This design was run with a modified .lib file in place of the original IHP SG13G2 PDK's. Gate delays, capacitances and power were changed (see the excerpt below), so these are not the results of the original IHP SG13G2. The PDK's .lef, .gds and wire RC files are unchanged.

==> src/rtl/syscall_uart_tx_pkg.sv <==
// Shared encodings for the syscall console UART transmitter.
// Pure declarations; no logic, no latency, no backpressure.
package syscall_uart_tx_pkg;

    typedef enum logic [1:0] {
        IDLE  = 2'd0,
        START = 2'd1,
        DATA  = 2'd2,
        STOP  = 2'd3
    } uart_state_e;

    localparam logic UART_IDLE_LVL = 1'b1;
    localparam int   FRAME_BITS    = 10;

endpackage

==> src/rtl/sync_byte_fifo.sv <==
// Synchronous byte FIFO with first-word fall-through head and explicit level counter.
// Latency: a pushed byte is visible at o_data one cycle after the push edge.
// Backpressure: pushes while full and pops while empty are ignored.
module sync_byte_fifo #(
    parameter int DEPTH      = 16,
    parameter int DEPTH_LOG2 = 4
) (
    input  logic                  i_clk,
    input  logic                  i_rst,
    input  logic                  i_push,
    input  logic                  i_pop,
    input  logic [7:0]            i_data,
    output logic [7:0]            o_data,
    output logic                  o_full,
    output logic                  o_empty,
    output logic [DEPTH_LOG2:0]   o_level
);

    logic [7:0]            mem_q [DEPTH];
    logic [DEPTH_LOG2-1:0] wr_ptr_q, rd_ptr_q;
    logic [DEPTH_LOG2:0]   level_q, level_d;
    logic                  push_ok, pop_ok;

    assign o_full  = (level_q == (DEPTH_LOG2+1)'(DEPTH));
    assign o_empty = (level_q == '0);
    assign o_level = level_q;
    assign o_data  = mem_q[rd_ptr_q];

    // Full/empty are the pre-edge view, so a push while full is dropped even if a pop happens too.
    assign push_ok = i_push && !o_full;
    assign pop_ok  = i_pop && !o_empty;

    always_comb begin
        level_d = level_q;
        case ({push_ok, pop_ok})
            2'b10:   level_d = level_q + (DEPTH_LOG2+1)'(1);
            2'b01:   level_d = level_q - (DEPTH_LOG2+1)'(1);
            default: level_d = level_q;
        endcase
    end

    always_ff @(posedge i_clk) begin
        if (i_rst) begin
            wr_ptr_q <= '0;
            rd_ptr_q <= '0;
            level_q  <= '0;
        end else begin
            if (push_ok) wr_ptr_q <= wr_ptr_q + DEPTH_LOG2'(1);
            if (pop_ok)  rd_ptr_q <= rd_ptr_q + DEPTH_LOG2'(1);
            level_q <= level_d;
        end
    end

    always_ff @(posedge i_clk) begin
        if (push_ok && !i_rst) mem_q[wr_ptr_q] <= i_data;
    end

endmodule

==> src/rtl/syscall_uart_tx.sv <==
// Syscall putchar sink: byte FIFO drained by an 8N1 UART serialiser on o_tx.
// Latency: byte written into an idle empty block starts its start bit one cycle later.
// Backpressure: none (writer cannot stall); writes while full are dropped and set sticky o_ovf.
module syscall_uart_tx
    import syscall_uart_tx_pkg::*;
#(
    parameter int CLK_DIV    = 16,
    parameter int DEPTH      = 16,
    parameter int DEPTH_LOG2 = 4
) (
    input  logic                  i_clk,
    input  logic                  i_rst,
    input  logic                  i_we,
    input  logic [7:0]            i_data,
    output logic                  o_full,
    output logic                  o_empty,
    output logic [DEPTH_LOG2:0]   o_level,
    output logic                  o_tx,
    output logic                  o_busy,
    output logic                  o_ovf
);

    localparam int             BW          = $clog2(CLK_DIV);
    localparam logic [BW-1:0]  BAUD_RELOAD = BW'(CLK_DIV - 1);

    uart_state_e    state_q, state_d;
    logic [BW-1:0]  baud_q, baud_d;
    logic [2:0]     bit_q, bit_d;
    logic [7:0]     shift_q, shift_d;
    logic           tx_q, tx_d;
    logic           ovf_q, ovf_d;
    logic           pop;
    logic [7:0]     fifo_head;
    logic           fifo_full, fifo_empty;

    sync_byte_fifo #(
        .DEPTH      (DEPTH),
        .DEPTH_LOG2 (DEPTH_LOG2)
    ) u_fifo (
        .i_clk   (i_clk),
        .i_rst   (i_rst),
        .i_push  (i_we),
        .i_pop   (pop),
        .i_data  (i_data),
        .o_data  (fifo_head),
        .o_full  (fifo_full),
        .o_empty (fifo_empty),
        .o_level (o_level)
    );

    always_comb begin
        state_d = state_q;
        baud_d  = baud_q;
        bit_d   = bit_q;
        shift_d = shift_q;
        tx_d    = tx_q;
        pop     = 1'b0;
        ovf_d   = ovf_q | (i_we & fifo_full);
        case (state_q)
            IDLE: begin
                if (!fifo_empty) begin
                    pop     = 1'b1;
                    shift_d = fifo_head;
                    tx_d    = 1'b0;
                    baud_d  = BAUD_RELOAD;
                    state_d = START;
                end
            end
            START: begin
                if (baud_q == '0) begin
                    tx_d    = shift_q[0];
                    bit_d   = 3'd0;
                    baud_d  = BAUD_RELOAD;
                    state_d = DATA;
                end else begin
                    baud_d = baud_q - BW'(1);
                end
            end
            DATA: begin
                if (baud_q == '0) begin
                    baud_d = BAUD_RELOAD;
                    if (bit_q == 3'd7) begin
                        tx_d    = UART_IDLE_LVL;
                        state_d = STOP;
                    end else begin
                        shift_d = {1'b0, shift_q[7:1]};
                        tx_d    = shift_q[1];
                        bit_d   = bit_q + 3'd1;
                    end
                end else begin
                    baud_d = baud_q - BW'(1);
                end
            end
            STOP: begin
                // Chain straight into the next start bit when more bytes are waiting.
                if (baud_q == '0) begin
                    if (!fifo_empty) begin
                        pop     = 1'b1;
                        shift_d = fifo_head;
                        tx_d    = 1'b0;
                        baud_d  = BAUD_RELOAD;
                        state_d = START;
                    end else begin
                        state_d = IDLE;
                    end
                end else begin
                    baud_d = baud_q - BW'(1);
                end
            end
            default: state_d = IDLE;
        endcase
    end

    always_ff @(posedge i_clk) begin
        if (i_rst) begin
            state_q <= IDLE;
            baud_q  <= '0;
            bit_q   <= '0;
            shift_q <= '0;
            tx_q    <= UART_IDLE_LVL;
            ovf_q   <= 1'b0;
        end else begin
            state_q <= state_d;
            baud_q  <= baud_d;
            bit_q   <= bit_d;
            shift_q <= shift_d;
            tx_q    <= tx_d;
            ovf_q   <= ovf_d;
        end
    end

    assign o_full  = fifo_full;
    assign o_empty = fifo_empty;
    assign o_tx    = tx_q;
    assign o_ovf   = ovf_q;
    assign o_busy  = !fifo_empty || (state_q != IDLE);

endmodule

==> config.mk <==
export PLATFORM = ihp-sg13g2
export DESIGN_NAME = syscall_uart_tx
export DESIGN_NICKNAME = d
export VERILOG_FILES = /design/src/rtl/syscall_uart_tx_pkg.sv /design/src/rtl/sync_byte_fifo.sv /design/src/rtl/syscall_uart_tx.sv
export SDC_FILE = /design/constraint.sdc
export NUM_CORES = 1
export LEC_CHECK = 0
export BUFFER_PORTS_ARGS = -buffer_cell sg13g2_buf_1
export CORE_ASPECT_RATIO = 0.8
export CORE_MARGIN = 20
export CORE_UTILIZATION = 60
export CTS_CLUSTER_SIZE = 8
export DETAILED_ROUTE_END_ITERATION = 8
export LIB_FILES = /design/modified/sg13g2_stdcell_typ_1p20V_25C.lib
export PLACE_DENSITY = 0.84
export SLEW_MARGIN = 10
export SYNTH_ARGS = -nofsm -noshare
export SYNTH_HDL_FRONTEND = slang
export SYNTH_HIERARCHICAL = 1
export SYNTH_SLANG_ARGS = --single-unit
==> constraint.sdc <==
create_clock -name i_clk -period 6.45 [get_ports i_clk]
set_clock_uncertainty 0.05 [all_clocks]
set_input_delay 0.9675 -clock i_clk [delete_from_list [all_inputs] [get_ports i_clk]]
set_output_delay 0.9675 -clock i_clk [all_outputs]
set_load 0.02 [all_outputs]
==> ihp-sg13g2_excerpts/config.mk <==
# From ihp-sg13g2/config.mk (excerpt)
# A value set with ?= is a default, which the design's own settings replace.
export DONT_USE_CELLS += \
sg13g2_lgcp_1 \
sg13g2_sighold \
sg13g2_slgcp_1 \
sg13g2_dfrbp_2
export CORE_MARGIN ?= 17.5
export PLACE_DENSITY ?= 0.65
export MIN_ROUTING_LAYER    ?= Metal2
export MAX_ROUTING_LAYER    ?= Metal5
==> ihp-sg13g2_excerpts/tech.lef <==
# From ihp-sg13g2/lef/sg13g2_tech.lef (excerpt)
LAYER Metal1
  TYPE ROUTING ;
  DIRECTION HORIZONTAL ;
  PITCH 0.42 ;
  WIDTH 0.16 ;
END Metal1
LAYER Metal2
  TYPE ROUTING ;
  DIRECTION VERTICAL ;
  PITCH 0.48 ;
  WIDTH 0.20 ;
END Metal2
LAYER Metal3
  TYPE ROUTING ;
  DIRECTION HORIZONTAL ;
  PITCH 0.42 ;
  WIDTH 0.20 ;
END Metal3
LAYER Metal4
  TYPE ROUTING ;
  DIRECTION VERTICAL ;
  PITCH 0.48 ;
  WIDTH 0.20 ;
END Metal4
LAYER Metal5
  TYPE ROUTING ;
  DIRECTION HORIZONTAL ;
  PITCH 0.42 ;
  WIDTH 0.20 ;
END Metal5
# From ihp-sg13g2/lef/sg13g2_stdcell.lef (excerpt)
SITE CoreSite
  CLASS CORE ;
  SIZE 0.48 BY 3.78 ;
END CoreSite
==> ihp-sg13g2_excerpts/setRC.tcl <==
# From ihp-sg13g2/setRC.tcl (excerpt)
# Resistance in kohm and capacitance in pF, per um of wire. Final timing uses extracted values instead.
set_layer_rc -layer Metal2 -resistance 2.53519E-03 -capacitance 1.69121E-04
set_layer_rc -layer Metal3 -resistance 1.54329E-03 -capacitance 1.82832E-04
set_layer_rc -layer Metal4 -resistance 6.31424E-04 -capacitance 1.66454E-04
set_layer_rc -layer Metal5 -resistance 6.84051E-04 -capacitance 8.57431E-05
set_wire_rc -signal -resistance 2.07259E-03 -capacitance 1.73072E-04
set_wire_rc -clock -resistance 2.48603E-03 -capacitance 1.44812E-04
==> ihp-sg13g2_excerpts/modified/cells.lib <==
/* modified .lib: these are not the original PDK's values */
/* An excerpt, not the whole library; the values are the modified ones that the flow read. It holds,
   for a selection of cell families, the type with the most instances after synthesis (run 1). Some
   cells of the worst setup path after layout (run 1) are included. Some of that path's arcs have
   their delay table, with only the index points near the path's slews and loads. The other tables
   are samples, cut to their first index points. Other cells, attributes and tables are omitted. */
/* /design/modified/sg13g2_stdcell_typ_1p20V_25C.lib (modified) */
library (sg13g2_stdcell_typ_1p20V_25C) {
  delay_model : table_lookup;
  capacitive_load_unit (1,pf);
  leakage_power_unit : "1pW";
  time_unit : "1ns";
  voltage_unit : "1V";
  nom_voltage : 1.2;
  power_lut_template (POWER_7x7ds1) {
    variable_1 : input_transition_time;
    variable_2 : total_output_net_capacitance;
  }
  lu_table_template (TIMING_DELAY_7x7ds1) {
    variable_1 : input_net_transition;
    variable_2 : total_output_net_capacitance;
  }
  power_lut_template (passive_POWER_7x1ds1) {
    variable_1 : input_transition_time;
  }
  cell (sg13g2_a21oi_1) {
    area : 9.072;
    cell_leakage_power : 151.11;
    pin (Y) {
      direction : "output";
      function : "!((A1*A2)+B1)";
      timing () {
        related_pin : "A1";
        timing_sense : negative_unate;
        timing_type : combinational;
        cell_rise (TIMING_DELAY_7x7ds1) {
          index_1 ("0.0186, 0.0966");
          index_2 ("0.001, 0.0234, 0.039");
          values ( \
            "0.0501939, 0.191212, 0.287548", \
            "0.0777331, 0.225943, 0.322732" \
          );
        }
      }
    }
    pin (A1) {
      direction : "input";
      capacitance : 0.00289336;
    }
    pin (A2) {
      direction : "input";
      capacitance : 0.00292751;
    }
    pin (B1) {
      direction : "input";
      capacitance : 0.00276316;
    }
  }
  cell (sg13g2_and4_1) {
    area : 14.5152;
    cell_leakage_power : 411.673;
    pin (X) {
      direction : "output";
      function : "(A*B*C*D)";
      timing () {
        related_pin : "A";
        timing_sense : positive_unate;
        timing_type : combinational;
        cell_rise (TIMING_DELAY_7x7ds1) {
          index_1 ("0.0186, 0.0966");
          index_2 ("0.001, 0.0234, 0.039");
          values ( \
            "0.205947, 0.355936, 0.438415", \
            "0.260387, 0.411618, 0.493949" \
          );
        }
      }
    }
    pin (A) {
      direction : "input";
      capacitance : 0.00222758;
    }
    pin (B) {
      direction : "input";
      capacitance : 0.00234604;
    }
    pin (C) {
      direction : "input";
      capacitance : 0.00234172;
    }
    pin (D) {
      direction : "input";
      capacitance : 0.0023492;
    }
  }
  cell (sg13g2_buf_1) {
    area : 7.2576;
    pin (X) {
      direction : "output";
      function : "A";
      timing () {
        related_pin : "A";
        timing_sense : positive_unate;
        timing_type : combinational;
        cell_fall (TIMING_DELAY_7x7ds1) {
          index_1 ("0.0966, 0.174, 0.3294");
          index_2 ("0.001, 0.0234, 0.039");
          values ( \
            "0.121383, 0.201833, 0.251461", \
            "0.149698, 0.232119, 0.281901", \
            "0.18847, 0.276316, 0.325964" \
          );
        }
      }
    }
    pin (A) {
      direction : "input";
      capacitance : 0.00244446;
    }
  }
  cell (sg13g2_buf_4) {
    area : 14.5152;
    cell_leakage_power : 580.249;
    pin (X) {
      direction : "output";
      function : "A";
      internal_power () {
        related_pin : "A";
        rise_power (POWER_7x7ds1) {
          index_1 ("0.0186, 0.0966, 0.174");
          index_2 ("0.001, 0.0936");
          values ( \
            "0.0156065, 0.0171473", \
            "0.0153779, 0.0164524", \
            "0.015618, 0.0162326" \
          );
        }
      }
    }
    pin (A) {
      direction : "input";
      capacitance : 0.00399832;
    }
  }
  cell (sg13g2_dfrbpq_1) {
    area : 48.9888;
    cell_leakage_power : 944.455;
    pin (Q) {
      direction : "output";
      function : "IQ";
      timing () {
        related_pin : "CLK";
        timing_sense : non_unate;
        timing_type : rising_edge;
        cell_fall (TIMING_DELAY_7x7ds1) {
          index_1 ("0.0186, 0.0966, 0.174");
          index_2 ("0.0234, 0.039");
          values ( \
            "0.42451, 0.494774", \
            "0.501112, 0.571654", \
            "0.552377, 0.622843" \
          );
        }
      }
    }
    pin (CLK) {
      direction : "input";
      capacitance : 0.00271429;
      internal_power () {
        rise_power (passive_POWER_7x1ds1) {
          index_1 ("0.0186, 0.0966, 0.174");
          values ( \
            "0.00972118, 0.00938124, 0.00940447" \
          );
        }
      }
    }
    pin (D) {
      direction : "input";
      capacitance : 0.00139123;
    }
    pin (RESET_B) {
      direction : "input";
      capacitance : 0.00498493;
    }
    ff (IQ,IQN) {
      clear : "RESET_B'";
      clocked_on : "CLK";
      next_state : "D";
    }
  }
  cell (sg13g2_inv_1) {
    area : 5.4432;
    cell_leakage_power : 156.878;
    pin (Y) {
      direction : "output";
      function : "!(A)";
      timing () {
        related_pin : "A";
        timing_sense : negative_unate;
        timing_type : combinational;
        cell_rise (TIMING_DELAY_7x7ds1) {
          index_1 ("0.0186, 0.0966");
          index_2 ("0.001, 0.0234, 0.039");
          values ( \
            "0.0353713, 0.146023, 0.220396", \
            "0.0685134, 0.219092, 0.296428" \
          );
        }
      }
    }
    pin (A) {
      direction : "input";
      capacitance : 0.00235131;
    }
  }
  cell (sg13g2_mux2_1) {
    area : 18.144;
    cell_leakage_power : 421.24;
    pin (X) {
      direction : "output";
      function : "(!S*A0)+(S*A1)";
      timing () {
        related_pin : "A0";
        timing_sense : positive_unate;
        timing_type : combinational;
        cell_rise (TIMING_DELAY_7x7ds1) {
          index_1 ("0.0186, 0.0966, 0.174");
          index_2 ("0.001, 0.0234");
          values ( \
            "0.112756, 0.213546", \
            "0.163441, 0.264706", \
            "0.197932, 0.300472" \
          );
        }
      }
      internal_power () {
        related_pin : "S";
        rise_power (POWER_7x7ds1) {
          index_1 ("0.0186, 0.0966");
          index_2 ("0.001, 0.0234");
          values ( \
            "0.00925831, 0.00964652", \
            "0.00916514, 0.00953366" \
          );
        }
      }
    }
    pin (A0) {
      direction : "input";
      capacitance : 0.00342008;
    }
    pin (A1) {
      direction : "input";
      capacitance : 0.00354807;
    }
    pin (S) {
      direction : "input";
      capacitance : 0.00621188;
    }
  }
  cell (sg13g2_nand2_1) {
    area : 7.2576;
    cell_leakage_power : 116.994;
    pin (Y) {
      direction : "output";
      function : "!(A*B)";
      timing () {
        related_pin : "A";
        timing_sense : negative_unate;
        timing_type : combinational;
        cell_fall (TIMING_DELAY_7x7ds1) {
          index_1 ("0.174, 0.3294, 0.6408");
          index_2 ("0.001, 0.0234");
          values ( \
            "0.0973436, 0.297773", \
            "0.123334, 0.380589", \
            "0.160192, 0.502793" \
          );
        }
      }
    }
    pin (A) {
      direction : "input";
      capacitance : 0.00349198;
    }
    pin (B) {
      direction : "input";
      capacitance : 0.00360353;
    }
  }
  cell (sg13g2_nor2_1) {
    area : 7.2576;
    cell_leakage_power : 152.579;
    pin (Y) {
      direction : "output";
      function : "!(A+B)";
      timing () {
        related_pin : "B";
        timing_sense : negative_unate;
        timing_type : combinational;
        cell_rise (TIMING_DELAY_7x7ds1) {
          index_1 ("0.0966, 0.174, 0.3294");
          index_2 ("0.0234, 0.039");
          values ( \
            "0.27024, 0.390197", \
            "0.314477, 0.436146", \
            "0.392172, 0.526419" \
          );
        }
      }
    }
    pin (A) {
      direction : "input";
      capacitance : 0.00328393;
    }
    pin (B) {
      direction : "input";
      capacitance : 0.00315258;
    }
  }
  cell (sg13g2_o21ai_1) {
    area : 9.072;
    cell_leakage_power : 169.698;
    pin (Y) {
      direction : "output";
      function : "!((A1+A2)*B1)";
      timing () {
        related_pin : "A1";
        timing_sense : negative_unate;
        timing_type : combinational;
        cell_rise (TIMING_DELAY_7x7ds1) {
          index_1 ("0.0186, 0.0966, 0.174");
          index_2 ("0.001, 0.0234, 0.039");
          values ( \
            "0.0735256, 0.24599, 0.364082", \
            "0.104883, 0.281635, 0.400039", \
            "0.125272, 0.312142, 0.430979" \
          );
        }
      }
    }
    pin (A1) {
      direction : "input";
      capacitance : 0.00306811;
    }
    pin (A2) {
      direction : "input";
      capacitance : 0.00303995;
    }
    pin (B1) {
      direction : "input";
      capacitance : 0.00292076;
    }
  }
  cell (sg13g2_or3_1) {
    area : 12.7008;
    cell_leakage_power : 260.915;
    pin (X) {
      direction : "output";
      function : "(A+B+C)";
    }
    pin (A) {
      direction : "input";
      capacitance : 0.00277583;
    }
    pin (B) {
      direction : "input";
      capacitance : 0.00270456;
    }
    pin (C) {
      direction : "input";
      capacitance : 0.0025713;
    }
  }
  cell (sg13g2_or4_1) {
    area : 14.5152;
    pin (X) {
      direction : "output";
      function : "(A+B+C+D)";
      timing () {
        related_pin : "A";
        timing_sense : positive_unate;
        timing_type : combinational;
        cell_fall (TIMING_DELAY_7x7ds1) {
          index_1 ("0.174, 0.3294, 0.6408");
          index_2 ("0.0234, 0.039");
          values ( \
            "0.666649, 0.753238", \
            "0.730039, 0.818137", \
            "0.820141, 0.911309" \
          );
        }
      }
    }
    pin (A) {
      direction : "input";
      capacitance : 0.002769;
    }
    pin (B) {
      direction : "input";
      capacitance : 0.00267195;
    }
    pin (C) {
      direction : "input";
      capacitance : 0.0026369;
    }
    pin (D) {
      direction : "input";
      capacitance : 0.00254905;
    }
  }
  cell (sg13g2_tiehi) {
    area : 7.2576;
    cell_leakage_power : 91.7444;
    pin (L_HI) {
      direction : "output";
      function : "1";
    }
  }
  cell (sg13g2_xnor2_1) {
    area : 14.5152;
    cell_leakage_power : 321.366;
    pin (Y) {
      direction : "output";
      function : "!(A^B)";
      timing () {
        related_pin : "A";
        timing_sense : non_unate;
        timing_type : combinational;
        cell_rise (TIMING_DELAY_7x7ds1) {
          index_1 ("0.0186, 0.0966, 0.174");
          index_2 ("0.001, 0.0234");
          values ( \
            "0.108248, 0.370966", \
            "0.163056, 0.43498", \
            "0.197104, 0.49027" \
          );
        }
      }
    }
    pin (A) {
      direction : "input";
      capacitance : 0.00685858;
    }
    pin (B) {
      direction : "input";
      capacitance : 0.00620774;
    }
  }
}
# results with the modified .lib
== Cells and area after synthesis (run 1), for the excerpt's cell types ==
Instances and area
  dfrbpq_1: number 164, area 8034.2 um^2
  mux2_1: number 143, area 2594.6 um^2
  nand2_1: number 32, area 232.2 um^2
  a21oi_1: number 26, area 235.9 um^2
  nor2_1: number 24, area 174.2 um^2
  buf_4: number 17, area 246.8 um^2
  o21ai_1: number 15, area 136.1 um^2
  inv_1: number 14, area 76.2 um^2
  buf_1: number 13, area 94.3 um^2
  and4_1: number 5, area 72.6 um^2
  xnor2_1: number 5, area 72.6 um^2
  or3_1: number 5, area 63.5 um^2
  or4_1: number 2, area 29.0 um^2
  tiehi: number 2, area 14.5 um^2
  types not in the excerpt (26): number 165, area 2929.5 um^2
  all cells: number 632, area 15006.1 um^2

== Slew, load and delay along the final worst setup path (run 1) ==
Extracted parasitics: loads include the wires, and delays are computed at the effective capacitance, not at the whole load.
Start of the path
  kind: register -> output
  clock arrival at the launching flip-flop: 0.5688 ns
Arcs
  dfrbpq_1: pins CLK -> Q, edges rise -> fall, input wire delay 0.0000 ns, slew at the input 0.0385 ns, load 0.0376 pF, arc delay 0.5072 ns, arrival at the output 1.0760 ns
  or4_1: pins A -> X, edges fall -> fall, input wire delay 0.0011 ns, slew at the input 0.2440 ns, load 0.0381 pF, arc delay 0.7765 ns, arrival at the output 1.8537 ns
  nor2_1: pins B -> Y, edges fall -> rise, input wire delay 0.0012 ns, slew at the input 0.3098 ns, load 0.0326 pF, arc delay 0.4601 ns, arrival at the output 2.3150 ns
  nand2_1: pins A -> Y, edges rise -> fall, input wire delay 0.0005 ns, slew at the input 0.4146 ns, load 0.0071 pF, arc delay 0.2100 ns, arrival at the output 2.5256 ns
  buf_1: pins A -> X, edges fall -> fall, input wire delay 0.0001 ns, slew at the input 0.1679 ns, load 0.0221 pF, arc delay 0.2248 ns, arrival at the output 2.7504 ns
At the end point
  arrival: 2.7507 ns
  required time: 5.4325 ns
  setup slack: 2.6818 ns

# results with the modified .lib
==> results of run 1 <==
cell usage after synthesis, drive strengths merged:
| library cell | instances | area (µm²) |
|---|---|---|
| a21o | 4 | 50.8 |
| a21oi | 28 | 265 |
| a221oi | 6 | 87.1 |
| a22oi | 20 | 217 |
| and2 | 2 | 18.1 |
| and3 | 4 | 50.8 |
| and4 | 5 | 72.6 |
| buf | 58 | 835 |
| dfrbpq | 164 | 8030 |
| dlygate4sd2 | 9 | 131 |
| inv | 15 | 87.1 |
| mux2 | 143 | 2590 |
| mux4 | 32 | 1220 |
| nand2 | 32 | 232 |
| nand2b | 3 | 27.2 |
| nand3 | 6 | 54.4 |
| nand3b | 5 | 63.5 |
| nand4 | 4 | 43.5 |
| nor2 | 25 | 185 |
| nor2b | 19 | 172 |
| nor3 | 9 | 96.2 |
| nor4 | 5 | 98.0 |
| o21ai | 15 | 136 |
| or2 | 3 | 27.2 |
| or3 | 6 | 78.0 |
| or4 | 2 | 29.0 |
| tiehi | 2 | 14.5 |
| xnor2 | 5 | 72.6 |
| xor2 | 1 | 14.5 |
sequential cells by signal, summed over array words and instances (netlist names), named ones only:
signal / flops
u_fifo/o_level: 5
o_ovf: 1
u_fifo/mem_q: 128
bit_q: 3
shift_q: 8
u_fifo/wr_ptr_q: 4
state_q: 2
u_fifo/rd_ptr_q: 4
baud_q: 4
o_tx: 1
placed cells by master (no fill, tap or decap), drive strengths merged:
cell | Yosys | final
and3 | 4 | 4
a221oi | 6 | 6
and4 | 5 | 5
dfrbpq | 164 | 164
xnor2 | 5 | 5
or4 | 2 | 2
a21o | 4 | 4
nor2b | 19 | 19
or3 | 6 | 6
mux4 | 32 | 32
nand4 | 4 | 4
nor3 | 9 | 9
a21oi | 28 | 28
nand3 | 6 | 6
inv | 15 | 15
nand3b | 5 | 5
nor2 | 25 | 25
a22oi | 20 | 20
nand2b | 3 | 3
or2 | 3 | 3
tiehi | 2 | 164
nand2 | 32 | 32
buf | 58 | 119
xor2 | 1 | 1
nor4 | 5 | 5
mux2 | 143 | 143
o21ai | 15 | 15
and2 | 2 | 2
layer usage:
metal   vias up  global-route usage  part of all wire  wire [µm]
Metal5        -                   0            0.0029         72
Metal4        7            0.000449             0.027        657
Metal3      126               0.138              0.45      11000
Metal2     2364               0.209              0.52      12900
Metal1     2698                   -                 -          -
final timing paths:
check	startpoint	end	slack, ns
setup reg to reg	u_fifo/o_level[0]$_SDFFE_PP0P_	flop	2.87
hold / removal	o_ovf$_SDFF_PP0_	o_ovf$_SDFF_PP0_	0.51
hold reg to reg	o_ovf$_SDFF_PP0_	o_ovf$_SDFF_PP0_	0.51
setup / recovery	u_fifo/o_level[0]$_SDFFE_PP0P_	o_busy	2.68
power by group through the flow:
| stage | registers [mW] | clock network, mW | logic, mW |
|---|---|---|---|
| 2_1_floorplan | 1.40 | 0 | 0.437 |
| 3_3_place_gp | 1.41 | 0 | 0.475 |
| 3_5_place_dp | 1.42 | 0 | 0.491 |
| 4_1_cts | 1.40 | 0.999 | 0.497 |
| 5_1_grt | 1.41 | 1.04 | 0.542 |
| 6_report | 1.40 | 0.993 | 0.500 |
layout make-up:
type / instances / area (µm²) / share of cell area
timing repair buffer: 66 / 479 / 0.0278
multi-input combinational: 384 / 5910 / 0.343
tie: 164 / 1190 / 0.0691
sequential: 164 / 8030 / 0.466
inverter: 15 / 87.1 / 0.00505
clock buffer: 53 / 1540 / 0.0894
per-stage QoR:
step / util / total power, mW / std cells / instance area (µm²) / setup slack [ns]
6_report: 0.717 / 2.90 / 846 / 17200 / 2.68
5_1_grt: 0.717 / 3.00 / 846 / 17200 / 2.41
4_1_cts: 0.717 / 2.90 / 846 / 17200 / 2.68
3_5_place_dp: 0.653 / 1.91 / 793 / 15700 / 2.77
3_3_place_gp: 0.653 / 1.89 / 793 / 15700 / 2.96
2_1_floorplan: - / 1.84 / 794 / 16200 / 3.03
kinds of logic after synthesis:
logic type,share of synthesized area
mux,0.254
flops,0.535
simple gates,0.0832
buf+inv,0.0701
compound gates,0.0504
xor+xnor,0.00580
other cells,0.000967
tightest hold or removal path, delay by kind of cell, from the launching register on:
| family | cells | cell delay (ns) |
|---|---|---|
| compound gates | 1 | 0.07 |
| flops | 1 | 0.37 |
| simple gates | 1 | 0.05 |
==> flow_metrics.tcl, run 1 <==
set metrics [dict create \
    syn_area_per_cell_um2 23.7 \
    dp_hpwl_um 17600 \
    ys_types 40 \
    clock-sinks 164 \
    vdd_drop_max_uv 1770 \
    chipWidth_um 217 \
    cts_hold_buf 0 \
    startpoint_type "flop" \
    yosysWarnings 4 \
    drt_iter0_drc 232 \
    intPower_mw 2.25 \
    cp_num_cells 4 \
    finalHoldViolCount 0 \
    worst_path_largest_cell_delay_ns 0.78 \
    viasPerCell 6.14 \
    slew_violations 0 \
    status "complete, but fails checks" \
    min_period_ns 3.77 \
    num_antenna_cells 0 \
    ys_ff_latch 164 \
    wl_per_cell_um 29.1 \
    cp_num_buf_inv 1 \
    setup-violations-final 0 \
    grt_pass1_wl_um 38900 \
    worst_setup_path_end_kind "primary output" \
    fin_hold_ws_ns 0.512 \
    p_comb_frac 0.173 \
    antenna_found_initial 0 \
    hp-class "reg -> reg" \
    fillers 953 \
    leakage_nw 907 \
    sw_frac_of_total 0.223 \
    seqPwrFrac 0.485 \
    numCtsBuffers 49 \
    crit_chain "or4_1 -> nor2_1 -> nand2_1 -> buf_1" \
    critPathKind "reg -> out" \
    firstDrtPassIters 4 \
    crit_family "simple AND/OR/NAND/NOR gates" \
    drtAntennaViolNets 0 \
    drv_fanout 1 \
    syn_inst 632 \
    min_period_over_period 0.584 \
    whs_path_depth 2 \
    slew_headroom 0.539 \
    fin_tns_setup_ns 0 \
    root_buffer "buf_8" \
    ff2ff_path_depth 9 \
    p_sw_uw 645 \
    coreArea_um2 24000 \
    maxCapViolCount 0 \
    io_pins 21 \
    port_buffers 20 \
    yosysSeqAreaShare 0.535 \
    clkTransAtPathRegs_ns 0.04 \
    drc 0 \
    cts_resized 0 \
    taps 0 \
    grt.total_usage 0.0848 \
    postCtsSetupBuffers 0 \
    final_nets 855 \
    power_density_nw_per_um2 168 \
    critical_path_arrival_ns 2.75 \
    h-tree-depth 5 \
    rsz0062_at_grt "no" \
    fmax_mhz 265 \
    gp_congestion 0.491 \
    worstSkewPairLatency_ns 0.57 \
    clkPwrFrac 0.343 \
    wirelength_um 24700 \
    rows 36 \
    vias 5195 \
    drive_above_1_share 0.0792 \
    cp_data_required_time_ns 5.43 \
    initial_core_util 0.624 \
    die-height_um 181 \
    die-area_um2 39300 \
    slowest_stage "or4_1" \
    tritoncts "done" \
    violations "fanout limit" \
    clockBufferDepth 3 \
    grt_max_degree 17 \
    overflow 0 \
    areaGrowthSynthToFinish_pct 14.9 \
    worstMarginPinSlew_ns 1.16 \
    grt_pass1_vias 5543 \
    crit_fanout 8 \
    netlist_area_um2 15000 \
]
No activity file was read; power rests on OpenSTA's default activity.
==> run 2: changes to the inputs <==
--- a/config.mk
+++ b/config.mk
@@ -5,6 +5,7 @@
 export SDC_FILE = /design/constraint.sdc
 export NUM_CORES = 1
 export LEC_CHECK = 0
+export ABC_AREA = 1
 export BUFFER_PORTS_ARGS = -buffer_cell sg13g2_buf_1
 export CORE_ASPECT_RATIO = 0.8
 export CORE_MARGIN = 20
==> constraint.sdc (replaced) <==
create_clock -name i_clk -period 3.54 [get_ports i_clk]
set_clock_uncertainty 0.05 [all_clocks]
set_input_delay 0.531 -clock i_clk [delete_from_list [all_inputs] [get_ports i_clk]]
set_output_delay 0.531 -clock i_clk [all_outputs]
set_load 0.02 [all_outputs]
# results with the modified .lib
==> run 2 against run 1 <==
Net effect:
- the run still ends with fanout limit unresolved
- synthesized area rose by 1.2%
- sequential power rose by 86%
- wire length rose by 12%
- register-to-register slack got worse by 2.4 ns
- utilization rose by 1.5 points
- setup slack got worse by 2.2 ns
- combinational power rose by 79%
- largest power group unchanged
- synthesized cell count rose by 50%
- critical path depth rose by 11
- hold slack got worse by 0.30 ns
- highest routed layer unchanged
- global-route usage rose by 0.84 points
- cell count rose by 43%
==> flow_metrics.tcl, run 2 <==
set metrics [dict create \
    status "complete, but fails checks" \
    violations "fanout limit" \
    taps 0 \
    dpl.cell_count 1157 \
    initial_core_util 0.628 \
    vias 6918 \
    min_period_over_period 0.859 \
    slowest_stage "dfrbpq_1" \
    viasPerCell 5.72 \
    min_period_ns 3.04 \
    final-seq-area_um2 8030 \
    finalNonFillerCells 1210 \
    synthMuxAreaShare 0.0108 \
    largest_register "u_fifo/mem_q" \
    wl_per_cell_um 22.7 \
    drt_iter0_drc 516 \
    drv_fanout 1 \
    finalHoldViolCount 0 \
    port_buffers 20 \
    worstMarginPinSlew_ns 0.452 \
    ys_ff_latch 164 \
    crit_family "simple AND/OR/NAND/NOR gates" \
    syn_area_per_cell_um2 16.0 \
    synth_compound_area_frac 0.201 \
    final_core_util 0.733 \
    setup-violations-final 0 \
    vdd_drop_max_uv 3120 \
    synth.top_cell.area_share 0.529 \
    cp_num_buf_inv 5 \
    crit_chain "inv_1 -> nor2_1 -> nor2_1 -> inv_1 -> nor2_1 -> nand2_1 -> inv_1 -> inv_1 -> a21oi_2 -> nand2_1 -> inv_1 -> nand2_1 -> nor2b_1 -> o21ai_1 -> a21oi_1" \
    slew_violations 0 \
    clockBufferDepth 3 \
    synth_ff_type "dfrbpq_1" \
    die-area_um2 39700 \
    rsz0062_at_grt "no" \
    synthXorXnorAreaFrac 0.000956 \
    multi_input_area_um2 5660 \
    final_common_cell "a21oi_1" \
    grt.total_usage 0.0932 \
    fin_tns_setup_ns 0 \
    most-common-layout-cells "a21oi_1, nor2_1, dfrbpq_1, tiehi, buf_1" \
    postCtsSetupBuffers 0 \
    startpoint_type "flop" \
    syn_inst 951 \
    grt_pass1_wl_um 44100 \
    yosysMostFrequentCell "a21oi_1" \
    antenna_found_initial 0 \
    yosysSeqAreaShare 0.529 \
    worst_setup_path_end_kind "flop" \
    tritoncts "done" \
    crit_fanout 6 \
    leakage_nw 826 \
    drive_above_1_share 0.0860 \
    synth.area.top_cells "dfrbpq_1, a21oi_1, nor2_1, o21ai_1, buf_8" \
    clkTransAtPathRegs_ns 0.04 \
    power_density_nw_per_um2 301 \
    grt_pass1_vias 7021 \
    drtAntennaViolNets 0 \
    dp_hpwl_um 20400 \
    critPathMostFrequentCell "inv_1" \
    worst_path_largest_cell_delay_ns 0.42 \
    fmax_mhz 329 \
    largest_reg_flops 128 \
    ys_types 30 \
    fillers 1097 \
    overflow 0 \
    firstDrtPassIters 5 \
    worstSkewPairLatency_ns 0.57 \
    numCtsBuffers 49 \
    maxCapViolCount 0 \
    critical_path_arrival_ns 3.27 \
    yosysWarnings 4 \
    clock-sinks 164 \
    gp_congestion 0.480 \
    critPathKind "reg -> reg" \
    yosysTopAreaCell "dfrbpq_1" \
    num_antenna_cells 0 \
    final_nets 1219 \
    cp_data_required_time_ns 3.77 \
    die-height_um 182 \
    root_buffer "buf_8" \
    wirelength_um 27500 \
    cts_hold_buf 0 \
    areaGrowthSynthToFinish_pct 16.6 \
    hp-class "in -> reg" \
    grt_max_degree 17 \
    netlist_area_um2 15200 \
    synth_comb_area_leader "compound AO/OA/AOI/OAI gates" \
    io_pins 21 \
    synthTopCellsByCount "a21oi_1, nor2_1, dfrbpq_1, o21ai_1, inv_1" \
    h-tree-depth 5 \
    drc 0 \
    coreArea_um2 24200 \
    synth-simple-area-share 0.160 \
    chipWidth_um 218 \
    slew_headroom 0.820 \
    rows 36 \
]
==> run 2: changes by cell type in the layout (fill, tap and decap cells not counted), moves of 32 or more <==
| cell | delta |
|---|---|
| inv_1 | +62 |
| o21ai_1 | +82 |
| nor2_1 | +142 |
| buf_1 | +39 |
| mux2_1 | -134 |
| a21oi_1 | +184 |
| mux4_1 | -32 |
==> run 2: through the flow <==
step	worst slack [ns]	power (mW)	instance area, µm²	hold slack, ns
after floorplan	0.727	3.28	16400	0.433
after global placement	0.629	3.47	16200	0.459
after detailed placement	0.495	3.50	16200	0.475
after CTS	0.397	5.32	17700	0.190
after global routing	0.149	5.54	17700	0.200
final	0.499	5.33	17700	0.210
==> run 2: worst register-to-register path, delay by kind of cell, from the launching register on <==
family	cells	stage delay, ns
DFF	1	0.42
and+or+nand+nor	7	1.11
AOI/OAI and AO/OA	3	0.39
buffers and inverters	5	0.78
==> run 2: final cells by class <==
cell class | instances | area share
inverters | 82 | 0.0262
flip-flops and latches | 164 | 0.454
clock buffers | 53 | 0.0870
multi-input cells | 637 | 0.320
tie cells | 164 | 0.0672
repair buffers | 110 | 0.0459
==> run 2: routing by layer <==
metal | vias up | global-route usage | wire [µm]
Metal5 | - | 0 | 82
Metal4 | 7 | 0.00189 | 942
Metal1 | 3617 | - | -
Metal2 | 3116 | 0.225 | 14100
Metal3 | 178 | 0.154 | 12300
==> run 2: final timing paths <==
kind | start | to | slack, ns | cells past startpoint
worst min register to register | o_ovf$_SDFF_PP0_ | o_ovf$_SDFF_PP0_ | 0.50 | 2
worst min-delay path | i_data[5] | u_fifo/mem_q[2][5]$_DFFE_PP_ | 0.21 | 3
worst max-delay path | state_q[0]$_SDFFE_PP0P_ | flop | 0.50 | 15
worst max register to register | state_q[0]$_SDFFE_PP0P_ | flop | 0.50 | 15
==> run 2: report_power, final <==
group,internal [mW],total [mW],switching [mW]
Clock,1.19,1.82,0.626
Sequential,2.50,2.61,0.114
Combinational,0.332,0.896,0.564
Total,4.02,5.33,1.30
==> run 2: logic make-up (layout without fill, tap and decap cells) <==
family	Yosys count	in the layout
flip-flops	164	164
AND/OR/NAND/NOR	300	300
multiplexers	9	9
buffers and inverters	148	245
XOR/XNOR	1	1
AO/OA/AOI/OAI	327	327
other	2	164
==> run 2: repair_timing <==
action                     4_1_cts  5_1_grt
setup endpoints to repair        0        2
hold endpoints to repair         0        0
resized for setup                0        1
